**src/rtl/rk2_frame_rx_if.sv**
```systemverilog
// Beat-level receive bus for rk2_frame_rx: frame select and data in,
// result pulses, error reason and assembled payload out.
interface rk2_frame_rx_if #(
    parameter int DATA_W = 8,
    parameter int BEATS  = 2
);
    logic                      cs;
    logic [DATA_W-1:0]         d_in;
    logic                      ack;
    logic                      err;
    logic [1:0]                err_code;
    logic [DATA_W*BEATS-1:0]   d_out;

    modport master (
        output cs, d_in,
        input  ack, err, err_code, d_out
    );

    modport slave (
        input  cs, d_in,
        output ack, err, err_code, d_out
    );
endinterface

```
**src/rtl/rk2_frame_rx.sv**
```systemverilog
// Framed beat receiver: header check, payload assembly, optional XOR checksum,
// one registered ack/err pulse per frame when the frame select goes high.
module rk2_frame_rx #(
    parameter int               DATA_W    = 8,
    parameter int               BEATS     = 2,
    parameter logic [DATA_W-1:0] HEADER   = DATA_W'(8'hCA),
    parameter bit               MSB_FIRST = 1'b1,
    parameter bit               CHECK_EN  = 1'b1
) (
    input  logic          clk,
    input  logic          rst,
    rk2_frame_rx_if.slave bus
);
    localparam int PW = DATA_W * BEATS;
    localparam int CW = $clog2(BEATS + 1);

    typedef enum logic [2:0] {
        IDLE     = 3'd0,
        HDR_OK   = 3'd1,
        PAYLOAD  = 3'd2,
        CHECK    = 3'd3,
        OVERRUN  = 3'd4,
        BAD_HDR  = 3'd5
    } state_t;

    function automatic logic [DATA_W-1:0] csum_step(input logic [DATA_W-1:0] acc,
                                                    input logic [DATA_W-1:0] beat);
        return acc ^ beat;
    endfunction

    function automatic logic [PW-1:0] payload_shift(input logic [PW-1:0] acc,
                                                    input logic [DATA_W-1:0] beat);
        logic [PW-1:0] ext;
        ext = PW'(beat);
        if (MSB_FIRST) begin
            return (acc << DATA_W) | ext;
        end else begin
            return (acc >> DATA_W) | (ext << (PW - DATA_W));
        end
    endfunction

    state_t            state_r, state_s;
    logic [CW-1:0]     cnt_r, cnt_s;
    logic [DATA_W-1:0] csum_r, csum_s;
    logic [PW-1:0]     shift_r, shift_s;
    logic              chk_got_r, chk_got_s;
    logic              chk_ok_r, chk_ok_s;
    logic              armed_r, armed_s;
    logic              res_ack_s, res_err_s;
    logic [1:0]        res_code_s;

    logic              ack_r, err_r;
    logic [1:0]        err_code_r;
    logic [PW-1:0]     d_out_r;

    // Next-state, frame bookkeeping and result decision for the current beat
    always_comb begin
        state_s    = state_r;
        cnt_s      = cnt_r;
        csum_s     = csum_r;
        shift_s    = shift_r;
        chk_got_s  = chk_got_r;
        chk_ok_s   = chk_ok_r;
        armed_s    = armed_r;
        res_ack_s  = 1'b0;
        res_err_s  = 1'b0;
        res_code_s = 2'd0;

        if (bus.cs) begin
            // A frame ends here; after reset this also arms the receiver.
            armed_s = 1'b1;
            state_s = IDLE;
            case (state_r)
                IDLE: begin
                    res_err_s = 1'b0;
                end
                HDR_OK, PAYLOAD, OVERRUN: begin
                    res_err_s  = 1'b1;
                    res_code_s = 2'd2;
                end
                CHECK: begin
                    if (CHECK_EN && !chk_got_r) begin
                        res_err_s  = 1'b1;
                        res_code_s = 2'd2;
                    end else if (CHECK_EN && !chk_ok_r) begin
                        res_err_s  = 1'b1;
                        res_code_s = 2'd3;
                    end else begin
                        res_ack_s = 1'b1;
                    end
                end
                BAD_HDR: begin
                    res_err_s  = 1'b1;
                    res_code_s = 2'd1;
                end
                default: begin
                    res_err_s = 1'b0;
                end
            endcase
        end else begin
            case (state_r)
                IDLE: begin
                    if (!armed_r) begin
                        state_s = IDLE;
                    end else if (bus.d_in == HEADER) begin
                        state_s   = HDR_OK;
                        csum_s    = bus.d_in;
                        cnt_s     = CW'(0);
                        shift_s   = PW'(0);
                        chk_got_s = 1'b0;
                        chk_ok_s  = 1'b0;
                    end else begin
                        state_s = BAD_HDR;
                    end
                end
                HDR_OK, PAYLOAD: begin
                    shift_s = payload_shift(shift_r, bus.d_in);
                    csum_s  = csum_step(csum_r, bus.d_in);
                    cnt_s   = cnt_r + CW'(1);
                    if (cnt_r == CW'(BEATS - 1)) begin
                        state_s = CHECK;
                    end else begin
                        state_s = PAYLOAD;
                    end
                end
                CHECK: begin
                    // CHECK doubles as "payload complete" when there is no checksum beat.
                    if (CHECK_EN && !chk_got_r) begin
                        chk_got_s = 1'b1;
                        chk_ok_s  = (bus.d_in == csum_r);
                    end else begin
                        state_s = OVERRUN;
                    end
                end
                OVERRUN, BAD_HDR: begin
                    state_s = state_r;
                end
                default: begin
                    state_s = IDLE;
                end
            endcase
        end
    end

    // Frame state registers
    always_ff @(posedge clk or posedge rst) begin
        if (rst) begin
            state_r   <= IDLE;
            cnt_r     <= CW'(0);
            csum_r    <= DATA_W'(0);
            shift_r   <= PW'(0);
            chk_got_r <= 1'b0;
            chk_ok_r  <= 1'b0;
            armed_r   <= 1'b0;
        end else begin
            state_r   <= state_s;
            cnt_r     <= cnt_s;
            csum_r    <= csum_s;
            shift_r   <= shift_s;
            chk_got_r <= chk_got_s;
            chk_ok_r  <= chk_ok_s;
            armed_r   <= armed_s;
        end
    end

    // Registered result pulses; d_out and err_code hold until the next result
    always_ff @(posedge clk or posedge rst) begin
        if (rst) begin
            ack_r      <= 1'b0;
            err_r      <= 1'b0;
            err_code_r <= 2'd0;
            d_out_r    <= PW'(0);
        end else begin
            ack_r <= res_ack_s;
            err_r <= res_err_s;
            if (res_ack_s) begin
                d_out_r    <= shift_r;
                err_code_r <= 2'd0;
            end else if (res_err_s) begin
                err_code_r <= res_code_s;
            end
        end
    end

    assign bus.ack      = ack_r;
    assign bus.err      = err_r;
    assign bus.err_code = err_code_r;
    assign bus.d_out    = d_out_r;
endmodule

```
**src/flat_wrapper.sv**
```systemverilog
// flat-port wrapper written by rule: the top's interface ports become plain ports
module rk2_frame_rx_flat 
#(
    parameter int               DATA_W    = 8,
    parameter int               BEATS     = 2,
    parameter logic [DATA_W-1:0] HEADER   = DATA_W'(8'hCA),
    parameter bit               MSB_FIRST = 1'b1,
    parameter bit               CHECK_EN  = 1'b1
)
  (clk, rst, bus_cs, bus_d_in, bus_ack, bus_err, bus_err_code, bus_d_out);
  rk2_frame_rx_if #(.DATA_W(DATA_W), .BEATS(BEATS)) bus_i ();
  input  logic clk;
  input  logic rst;
  input wire logic [$bits(bus_i.cs)-1:0] bus_cs;
  input wire logic [$bits(bus_i.d_in)-1:0] bus_d_in;
  output wire logic [$bits(bus_i.ack)-1:0] bus_ack;
  output wire logic [$bits(bus_i.err)-1:0] bus_err;
  output wire logic [$bits(bus_i.err_code)-1:0] bus_err_code;
  output wire logic [$bits(bus_i.d_out)-1:0] bus_d_out;
  assign bus_i.cs = bus_cs;
  assign bus_i.d_in = bus_d_in;
  assign bus_ack = bus_i.ack;
  assign bus_err = bus_i.err;
  assign bus_err_code = bus_i.err_code;
  assign bus_d_out = bus_i.d_out;
  rk2_frame_rx #(.DATA_W(DATA_W), .BEATS(BEATS), .HEADER(HEADER), .MSB_FIRST(MSB_FIRST), .CHECK_EN(CHECK_EN)) u_core (.clk(clk), .rst(rst), .bus(bus_i));
endmodule
```
**config.mk**
```make
export PLATFORM = ihp-sg13g2
export DESIGN_NAME = rk2_frame_rx_flat
export DESIGN_NICKNAME = d
export VERILOG_FILES = /design/src/rtl/rk2_frame_rx_if.sv /design/src/rtl/rk2_frame_rx.sv /design/src/flat_wrapper.sv
export SDC_FILE = /design/constraint.sdc
export NUM_CORES = 1
export LEC_CHECK = 0
export BUFFER_PORTS_ARGS = -buffer_cell sg13g2_buf_2
export CAP_MARGIN = 25
export CORE_MARGIN = 25
export CORE_UTILIZATION = 57
export CTS_CLUSTER_SIZE = 7
export DETAILED_ROUTE_END_ITERATION = 6
export PLACE_DENSITY_LB_ADDON = 0.12
export REMOVE_ABC_BUFFERS = 1
export SLEW_MARGIN = 20
export SYNTH_ARGS = -nofsm -noshare
export SYNTH_HDL_FRONTEND = slang
export SYNTH_SLANG_ARGS = --single-unit
```
**constraint.sdc**
```tcl
create_clock -name clk -period 2.95 [get_ports clk]
set_input_delay 0.1475 -clock clk [delete_from_list [all_inputs] [get_ports clk]]
set_output_delay 0.1475 -clock clk [all_outputs]
set_load 0.02 [all_outputs]
```
==> results.md, run 1 <==
- Status: finished clean
- Hold Path Depth: 2
- CTS Buf Count: 9
- Total number of yosys warnings: 1
- Setup TNS: 0 ns
- Worst endpoint required time: 3.05 ns
- Port Buffers: 30
- Synth Register Bits: 52
- Skew final: 0.00740 ns
- Clock Tree Buf Depth: 2
- First DRT Iteration DRCs: 71
- Leading area contributor after synthesis: dfrbpq_1
- Clk Latency, worst-skew pair: 0.23 ns
- Post-synthesis mux area share: 0.0718
- R2R Path Start: u_core.state_r[0]
- CTS root buffer: buf_4
- # Taps: 0
- Simple-gate share of the synthesized area: 0.154
- Fmax: 0.611 GHz
- Tightest Pin Transition: 0.313 ns
- Post-CTS setup buffers: 0
- CTS Hold Bufs: 0
- DR vias: 1716
- Routed length on Metal3: 3150 um
- Max_slew headroom: 0.875
- Critical path class: reg2reg
- Core area: 7640 um2
- Largest cells by area after synthesis: dfrbpq_1 (57%), o21ai_1 (7.1%), nand2_1 (6.2%), mux2_1 (4.1%), mux2_2 (3.1%)
- Drt first pass iters: 4
- Total gr overflow: 0
- Vias in the first global route: 1780
- Via density: 5.92
- Max-fanout violation count: 0
- Post-DRT Antenna Nets: 0
- DRT Metal2 WL: 3770 um
- Die Ht: 139 um
- HPWL Detailed: 5410 um
- Fin nets: 299
- Layout cell share with drive strength beyond 1: 0.172
- Number of max-cap violations: 0
- WP data arrival: 1.74 ns
- Clock period minus final worst setup slack: 1.64 ns
- Initial antenna violation count: 0
- Crit. End Element: flip-flop
- Post-synthesis xor/xnor area fraction: 0.0292
- GR Util All Layers: 0.0510
- Post_cts resized: 0
- Reg-to-Reg End: u_core.shift_r[15]
- Prevailing post-synth register cell: dfrbpq_1
- Top fanout value on the critical path: 8
- RSZ-0062 raised after global routing: false
- Area Growth Syn to Fin: 8.81%
- Metal4 Wirelength: 82 um
- Worst R2R Setup Slack: 1.31 ns
- Synth unique cells: 29
- Worst setup SP type: flip-flop
- ANT cells: 0
- Worst VDD drop: 0.00336 V
- DR DRC count: 0
- DRT Wirelength: 7010 um
- Pwr/cell area: 407 nW/um2
- Final setup vio count: 0
- WL/cell: 24.2 um
- Count leader, synth: dfrbpq_1
- Row cnt: 23
- Largest family of logic cells by synthesized area: simple AND/OR/NAND/NOR gates
- Sink Count: 52
- Final period utilization: 0.555
- Starting density of the core: 0.585
- Synth Instances: 239
- Post-Place Worst Slack: 1.36 ns
- CTS H-tree depth: 3
- Compound-Gate Fraction of Synth Area: 0.119
- Worst-case reg-to-reg path depth: 8
- Leak Pwr: 0.198 uW
- Reg clk slew, reported paths: 0.05 ns
- Post-synth top cells: dfrbpq_1 (52), nand2_1 (38), o21ai_1 (35)
- Chip width: 139 um
- Hold Fails Final Rpt: 0
- Sequential share of the synthesized area: 0.570
- Area share of the largest cell type after synthesis: 0.570
- Slew Viols, Final: 0
- Worst hold start: bus_cs
- Final WS setup: 1.31 ns
- CTS tree: built
- Area of the die: 19200 um2
- Cell area after synthesis: 4470 um2
- Syn Area/Cell: 18.7 um2
- Min-Delay Endpoint: u_core.state_r[2]
- Routability cong.: 0.490
- Worst hold path type: in2reg
- Largest net degree at the start of global routing: 9
- Ports: 31
- First-pass GRT wire length: 11200 um
-- area by class of cell --
type	instances	area, um2
flip-flops and latches	52	2550
multi-input cells	161	1670
clock buffers	9	131
inverters	15	81.6
repair buffers	49	410
clock inverters	4	21.8
fillers	398	2770
-- how the worst max path moves through the flow --
| stage | from | endpoint | slack, ns | depth (start not counted) |
|---|---|---|---|---|
| 3_3_place_gp | bus_d_in[5] | u_core.shift_r[15] | 1.41 | 9 |
| 4_1_cts | u_core.state_r[0] | u_core.shift_r[15] | 1.33 | 8 |
| 6_report | u_core.state_r[0] | u_core.shift_r[15] | 1.31 | 8 |
| 3_5_place_dp | u_core.state_r[0] | u_core.shift_r[15] | 1.36 | 8 |
| 5_1_grt | u_core.state_r[0] | u_core.shift_r[12] | 1.15 | 8 |
| 2_1_floorplan | u_core.state_r[1] | u_core.csum_r[0] | 1.13 | 5 |
-- report_power, final --
part / internal [uW] / switching, uW / total, uW
registers: 1200 / 79.9 / 1280
clock network: 116 / 145 / 262
logic: 183 / 256 / 439
-- worst max-delay path, stage by stage (launching register included) --
cell,delay [ns]
dfrbpq_1,0.27
nand2_1,0.15
and3_1,0.12
a22oi_1,0.22
buf_1,0.24
buf_1,0.20
buf_1,0.18
nand2_1,0.08
o21ai_1,0.05
-- state kept, by name, summed over array words and instances, names as in the netlist --
register and cells:
u_core.armed_r 1, u_core.bus.ack 1, u_core.bus.d_out 16, u_core.bus.err 1, u_core.bus.err_code 2, u_core.chk_got_r 1
u_core.chk_ok_r 1, u_core.cnt_r 2, u_core.csum_r 8, u_core.shift_r 16, u_core.state_r 3
-- through the flow --
stage	hold WS [ns]	power, uW	util	cells	area [um2]
2_1_floorplan	0.203	1580	-	228	4300
3_3_place_gp	0.272	1720	0.617	277	4710
3_5_place_dp	0.276	1730	0.617	277	4710
4_1_cts	0.0909	1990	0.637	290	4860
5_1_grt	0.0867	2080	0.637	290	4860
6_report	0.0998	1980	0.637	290	4860
-- per-layer routing --
metal	global-route usage	share of wire
Metal5	0	0
Metal4	0	0.012
Metal3	0.0845	0.45
Metal2	0.124	0.54
-- cell families (layout without fill, tap and decap cells) --
logic type,count (synthesis),in the layout
xor gates and xnor gates,9,9
muxes,17,17
AOI/OAI and AO/OA,54,54
buffers and inverters,26,77
DFF,52,52
and+or+nand+nor,81,81
-- cell usage in the layout (no fill, tap or decap), drive strengths merged --
master  netlist  layout
o21ai        35      35
nor4          4       4
mux2         17      17
and3          1       1
a21oi         7       7
or2           5       5
xor2          9       9
nand2        38      38
a22oi         4       4
and2          4       4
dfrbpq       52      52
nand3b        1       1
nand3         6       6
nand2b        7       7
inv          15      19
a21o          5       5
buf          11      58
a221oi        3       3
nor2b         3       3
nor2          9       9
nand4         3       3
(Power assumes the default switching activity.)
==> run 2: changes to the inputs <==
--- a/config.mk
+++ b/config.mk
@@ -8,7 +8,7 @@
 export BUFFER_PORTS_ARGS = -buffer_cell sg13g2_buf_2
 export CAP_MARGIN = 25
 export CORE_MARGIN = 25
-export CORE_UTILIZATION = 57
+export CORE_UTILIZATION = 52
 export CTS_CLUSTER_SIZE = 7
 export DETAILED_ROUTE_END_ITERATION = 6
 export PLACE_DENSITY_LB_ADDON = 0.12
==> constraint.sdc (replaced) <==
create_clock -name clk -period 1.5 [get_ports clk]
set_input_delay 0.075 -clock clk [delete_from_list [all_inputs] [get_ports clk]]
set_output_delay 0.075 -clock clk [all_outputs]
set_load 0.02 [all_outputs]
==> run 2 against run 1 <==
Flip-flop and latch count unchanged; register-to-register slack worse by 1.2 ns; non-clock buffer count up 3; hold slack worse by 0.075 ns.
==> results.md, run 2 (synthesis gave the netlist of run 1 again) <==
- Die Ht: 143 um
- Initial antenna violation count: 0
- Sw Ratio: 0.244
- DR DRC count: 0
- HPWL Detailed: 5400 um
- Area Growth Syn to Fin: 10.2%
- Total gr overflow: 0
- Post-Layout Inst Area: 4930 um2
- # Taps: 0
- Chip width: 143 um
- CTS Hold Bufs: 0
- WL/cell: 24.1 um
- Hold Fails Final Rpt: 0
- First DRT Iteration DRCs: 109
- First-pass GRT wire length: 11200 um
- Critical path class: reg2reg
- Area of the die: 20400 um2
- Final setup vio count: 0
- Routability cong.: 0.504
- GR Util All Layers: 0.0506
- Post-DRT Antenna Nets: 0
- Internal: 2980 uW
- Post-DP Area: 4780 um2
- Drt first pass iters: 4
- Commonest non-fill, non-tap cells in the layout: dfrbpq_1 (52), nand2_1 (38), o21ai_1 (35), buf_2 (35), inv_1 (19)
- CTS root buffer: buf_4
- Clock period minus final worst setup slack: 1.36 ns
- Worst hold path type: in2reg
- Row cnt: 24
- RSZ-0062 raised after global routing: false
- Max-fanout violation count: 0
- Ports: 31
- Skew final: 0.00845 ns
- WP data arrival: 1.45 ns
- Top fanout value on the critical path: 8
- Max_slew headroom: 0.897
- Post_cts resized: 0
- ANT cells: 0
- Slew Viols, Final: 0
- Area taken by multi-input logic gates: 1670 um2
- Sequential share of power: 0.638
- CTS H-tree depth: 3
- Comb pwr share: 0.228
- Status: finished clean
- Worst endpoint required time: 1.60 ns
- Sequential Area: 2550 um2
- Leak Pwr: 0.238 uW
- Crit. End Element: flip-flop
- Reg clk slew, reported paths: 0.05 ns
- Final period utilization: 0.904
- CTS tree: built
- Psw: 962 uW
- Routed length on Metal3: 3240 um
- Vias in the first global route: 1826
- Tightest Pin Transition: 0.259 ns
- Min Hold Slack: 0.0248 ns
- Starting density of the core: 0.535
- DRT Wirelength: 7070 um
- Worst VDD drop: 0.00599 V
- CTS Buf Count: 9
- Number of max-cap violations: 0
- Largest net degree at the start of global routing: 9
- Fmax: 0.737 GHz
- Layout cell share with drive strength beyond 1: 0.195
- Sink Count: 52
- Clock power share: 0.134
- Post-Place Worst Slack: 0.190 ns
- Port Buffers: 30
- Filler cells: 460
- Pwr/cell area: 801 nW/um2
- Final WS setup: 0.143 ns
- Metal4 Wirelength: 85 um
- Via density: 6.05
- DR vias: 1774
- Post-layout util: 0.589
- Core area: 8360 um2
- Clk Latency, worst-skew pair: 0.24 ns
- Post-CTS setup buffers: 0
- Worst setup SP type: flip-flop
- DRT Metal2 WL: 3750 um
- Clock Tree Buf Depth: 2
- Most common cell after layout, fill and taps aside: dfrbpq_1
- Fin nets: 302
[run 2: final timing paths]
kind | to | cells past startpoint | startpoint | slack, ns
worst max-delay path | u_core.shift_r[15] | 7 | u_core.state_r[0] | 0.14
worst min-delay path | u_core.state_r[2] | 2 | bus_cs | 0.02
worst max register to register | u_core.shift_r[15] | 7 | u_core.state_r[0] | 0.14
worst min register to register | u_core.shift_r[13] | 2 | u_core.shift_r[13] | 0.28
max in group asynchronous | u_core.shift_r[15] | 4 | rst | 0.89
min in group asynchronous | u_core.bus.err_code[1] | 2 | rst | 0.17
[run 2: worst max-delay path: stages (launching register included)]
cell and delay [ns]:
dfrbpq_1 0.27, nand2_1 0.16, and3_1 0.13, a22oi_1 0.13, buf_1 0.18, buf_1 0.19
nand2_1 0.09, o21ai_1 0.06
[run 2: power by group through the flow]
| stage | combinational [uW] | clock (uW) | sequential, uW |
|---|---|---|---|
| global route | 1000 | 590 | 2550 |
| finish | 898 | 529 | 2520 |
| CTS | 904 | 544 | 2520 |
| global placement | 881 | 0 | 2540 |
| detailed placement | 899 | 0 | 2550 |
| floorplan | 560 | 0 | 2560 |
[run 2: cell type report]
class / count / area share
Inverter: 15 / 0.0166
Timing Repair Buffer: 52 / 0.0961
Clock buffer: 9 / 0.0265
Sequential cell: 52 / 0.517
Clock inverter: 4 / 0.00442
Multi-Input combinational cell: 161 / 0.339
[run 2: metal layers]
metal	track usage	share of wire	up-vias
Metal1	-	-	959
Metal2	0.129	0.53	797
Metal3	0.0787	0.46	18
Metal4	0	0.012	0
Metal5	0	0	-
[run 2: through the flow]
stage / total power [uW] / cells / setup TNS (ns)
floorplan: 3120 / 228 / -6.30
global placement: 3430 / 280 / 0
detailed placement: 3450 / 280 / 0
CTS: 3970 / 293 / 0
global route: 4140 / 293 / 0
finish: 3950 / 293 / 0
==> run 3: changes to the inputs <==
--- a/config.mk
+++ b/config.mk
@@ -7,8 +7,9 @@
 export LEC_CHECK = 0
 export BUFFER_PORTS_ARGS = -buffer_cell sg13g2_buf_2
 export CAP_MARGIN = 25
-export CORE_MARGIN = 25
+export CORE_MARGIN = 22
 export CORE_UTILIZATION = 52
+export CTS_CLUSTER_DIAMETER = 120
 export CTS_CLUSTER_SIZE = 7
 export DETAILED_ROUTE_END_ITERATION = 6
 export PLACE_DENSITY_LB_ADDON = 0.12
==> run 3 against run 2 <==
Critical path type unchanged; register-to-register slack about the same; core utilization down 0.39 points; first-iteration DRC count decreased by 9.2%; sequential share of layout area up 0.076 points; cell count rose by 0.68%; critical endpoint is now u_core.bus.d_out[13]; wire length up 1.3%.
==> results.md, run 3 (synthesis gave the netlist of run 1 again) <==
- Status: finished clean
- CTS Buf Count: 9
- Drt first pass iters: 4
- Reg clk slew, reported paths: 0.05 ns
- Post-layout util: 0.585
- ANT cells: 0
- Critical path class: reg2reg
- Slew Viols, Final: 0
- Worst VDD drop: 0.00594 V
- WP data arrival: 1.47 ns
- CTS tree: built
- Vias in the first global route: 1818
- Post-DRT Antenna Nets: 0
- Clk Latency, worst-skew pair: 0.23 ns
- First-pass GRT wire length: 11400 um
- Max-fanout violation count: 0
- Post-Place Worst Slack: 0.157 ns
- WL/cell: 24.3 um
- RSZ-0062 raised after global routing: false
- Setup TNS: 0 ns
- First DRT Iteration DRCs: 99
- DR top layer: Metal4
- GR Util All Layers: 0.0561
- Total gr overflow: 0
- Post_cts resized: 0
- Area Growth Syn to Fin: 10.1%
- Chip width: 137 um
- Most common cell after layout, fill and taps aside: dfrbpq_1
- Worst hold path type: in2reg
- Min Hold Slack: 0.0287 ns
- CTS root buffer: buf_4
- Critical Path, Cell by Cell: and2_2 -> nand4_1 -> nor2_2 -> buf_1 -> mux2_2
- CTS Hold Bufs: 0
- Clock Tree Buf Depth: 2
- Leak Pwr: 0.243 uW
- Final WS setup: 0.149 ns
- Tightest Pin Transition: 0.262 ns
- Metal4 Wirelength: 55 um
- DRT Metal2 WL: 3930 um
- Crit. End Element: flip-flop
- Final period utilization: 0.900
- DR vias: 1750
- Critical path's slowest cell: dfrbpq_1
- Die Ht: 137 um
- CTS H-tree depth: 3
- Clock period minus final worst setup slack: 1.35 ns
- # Taps: 0
- DR DRC count: 0
- Worst setup SP type: flip-flop
- Final cell count without fillers: 295
- Fin nets: 304
- Inst Count DP: 282
- Area of the die: 18700 um2
- Delay-heaviest family, CP: simple AND/OR/NAND/NOR gates
- Pwr/cell area: 798 nW/um2
- Largest net degree at the start of global routing: 9
- Crit path buf inv count: 1
- Fmax: 0.740 GHz
- Starting density of the core: 0.532
- Port Buffers: 30
- Routed length on Metal3: 3180 um
- Ports: 31
- Initial antenna violation count: 0
- Worst endpoint required time: 1.62 ns
- Max_slew headroom: 0.895
- Top fanout value on the critical path: 8
- Core area: 8400 um2
- Routability cong.: 0.473
- DRT Wirelength: 7170 um
- Final setup vio count: 0
- Number of max-cap violations: 0
- Max stage delay on crit path: 0.27 ns
- HPWL Detailed: 5360 um
- Sink Count: 52
- Via density: 5.93
- Row cnt: 24
- Hold Fails Final Rpt: 0
- Post-CTS setup buffers: 0
- Skew final: 0.00465 ns
- Commonest non-fill, non-tap cells in the layout: dfrbpq_1 (52), nand2_1 (38), o21ai_1 (35)
- Layout cell share with drive strength beyond 1: 0.180
[run 3: cell types whose count changed in the layout (fill, tap and decap cells not counted)]
cell   change
buf_8      -1
buf_2      -3
buf_1      +6
[run 3: final timing paths]
check                      cells after the start  slack (ns)                from              endpoint
max in group asynchronous                      4        0.90                 rst     u_core.shift_r[3]
min in group asynchronous                      2        0.15                 rst   u_core.bus.d_out[7]
setup / recovery                               5        0.15   u_core.state_r[0]  u_core.bus.d_out[13]
hold reg to reg                                2        0.29  u_core.shift_r[13]    u_core.shift_r[13]
hold / removal                                 2        0.03              bus_cs     u_core.state_r[2]
setup reg to reg                               5        0.15   u_core.state_r[0]  u_core.bus.d_out[13]
[run 3: worst reg2reg max path, stage by stage, from the launching register on]
cell,delay [ns]
dfrbpq_1,0.27
and2_2,0.16
nand4_1,0.18
nor2_2,0.27
buf_1,0.17
mux2_2,0.19
[run 3: final cells by class]
cell class	instances	area [um2]
clock buffers	9	131
clock inverters	4	21.8
fillers	452	3480
inverters	15	81.6
flip-flops and latches	52	2550
repair buffers	54	466
multi-input cells	161	1670
[run 3: per-layer routing]
metal	vias up	track usage
Metal4	0	0
Metal2	780	0.149
Metal5	-	0
Metal1	960	-
Metal3	10	0.0837
[run 3: power by group]
group | internal (uW) | total [uW] | switching, uW
Sequential | 2360 | 2520 | 165
Clock | 229 | 529 | 299
Combinational | 370 | 875 | 504
[run 3: per-stage QoR]
| stage | power (uW) | instance area (um2) |
|---|---|---|
| after detailed placement | 3420 | 4770 |
| after global placement | 3400 | 4770 |
| final | 3930 | 4920 |
| after global routing | 4110 | 4920 |
| after floorplan | 3120 | 4300 |
| after CTS | 3950 | 4920 |
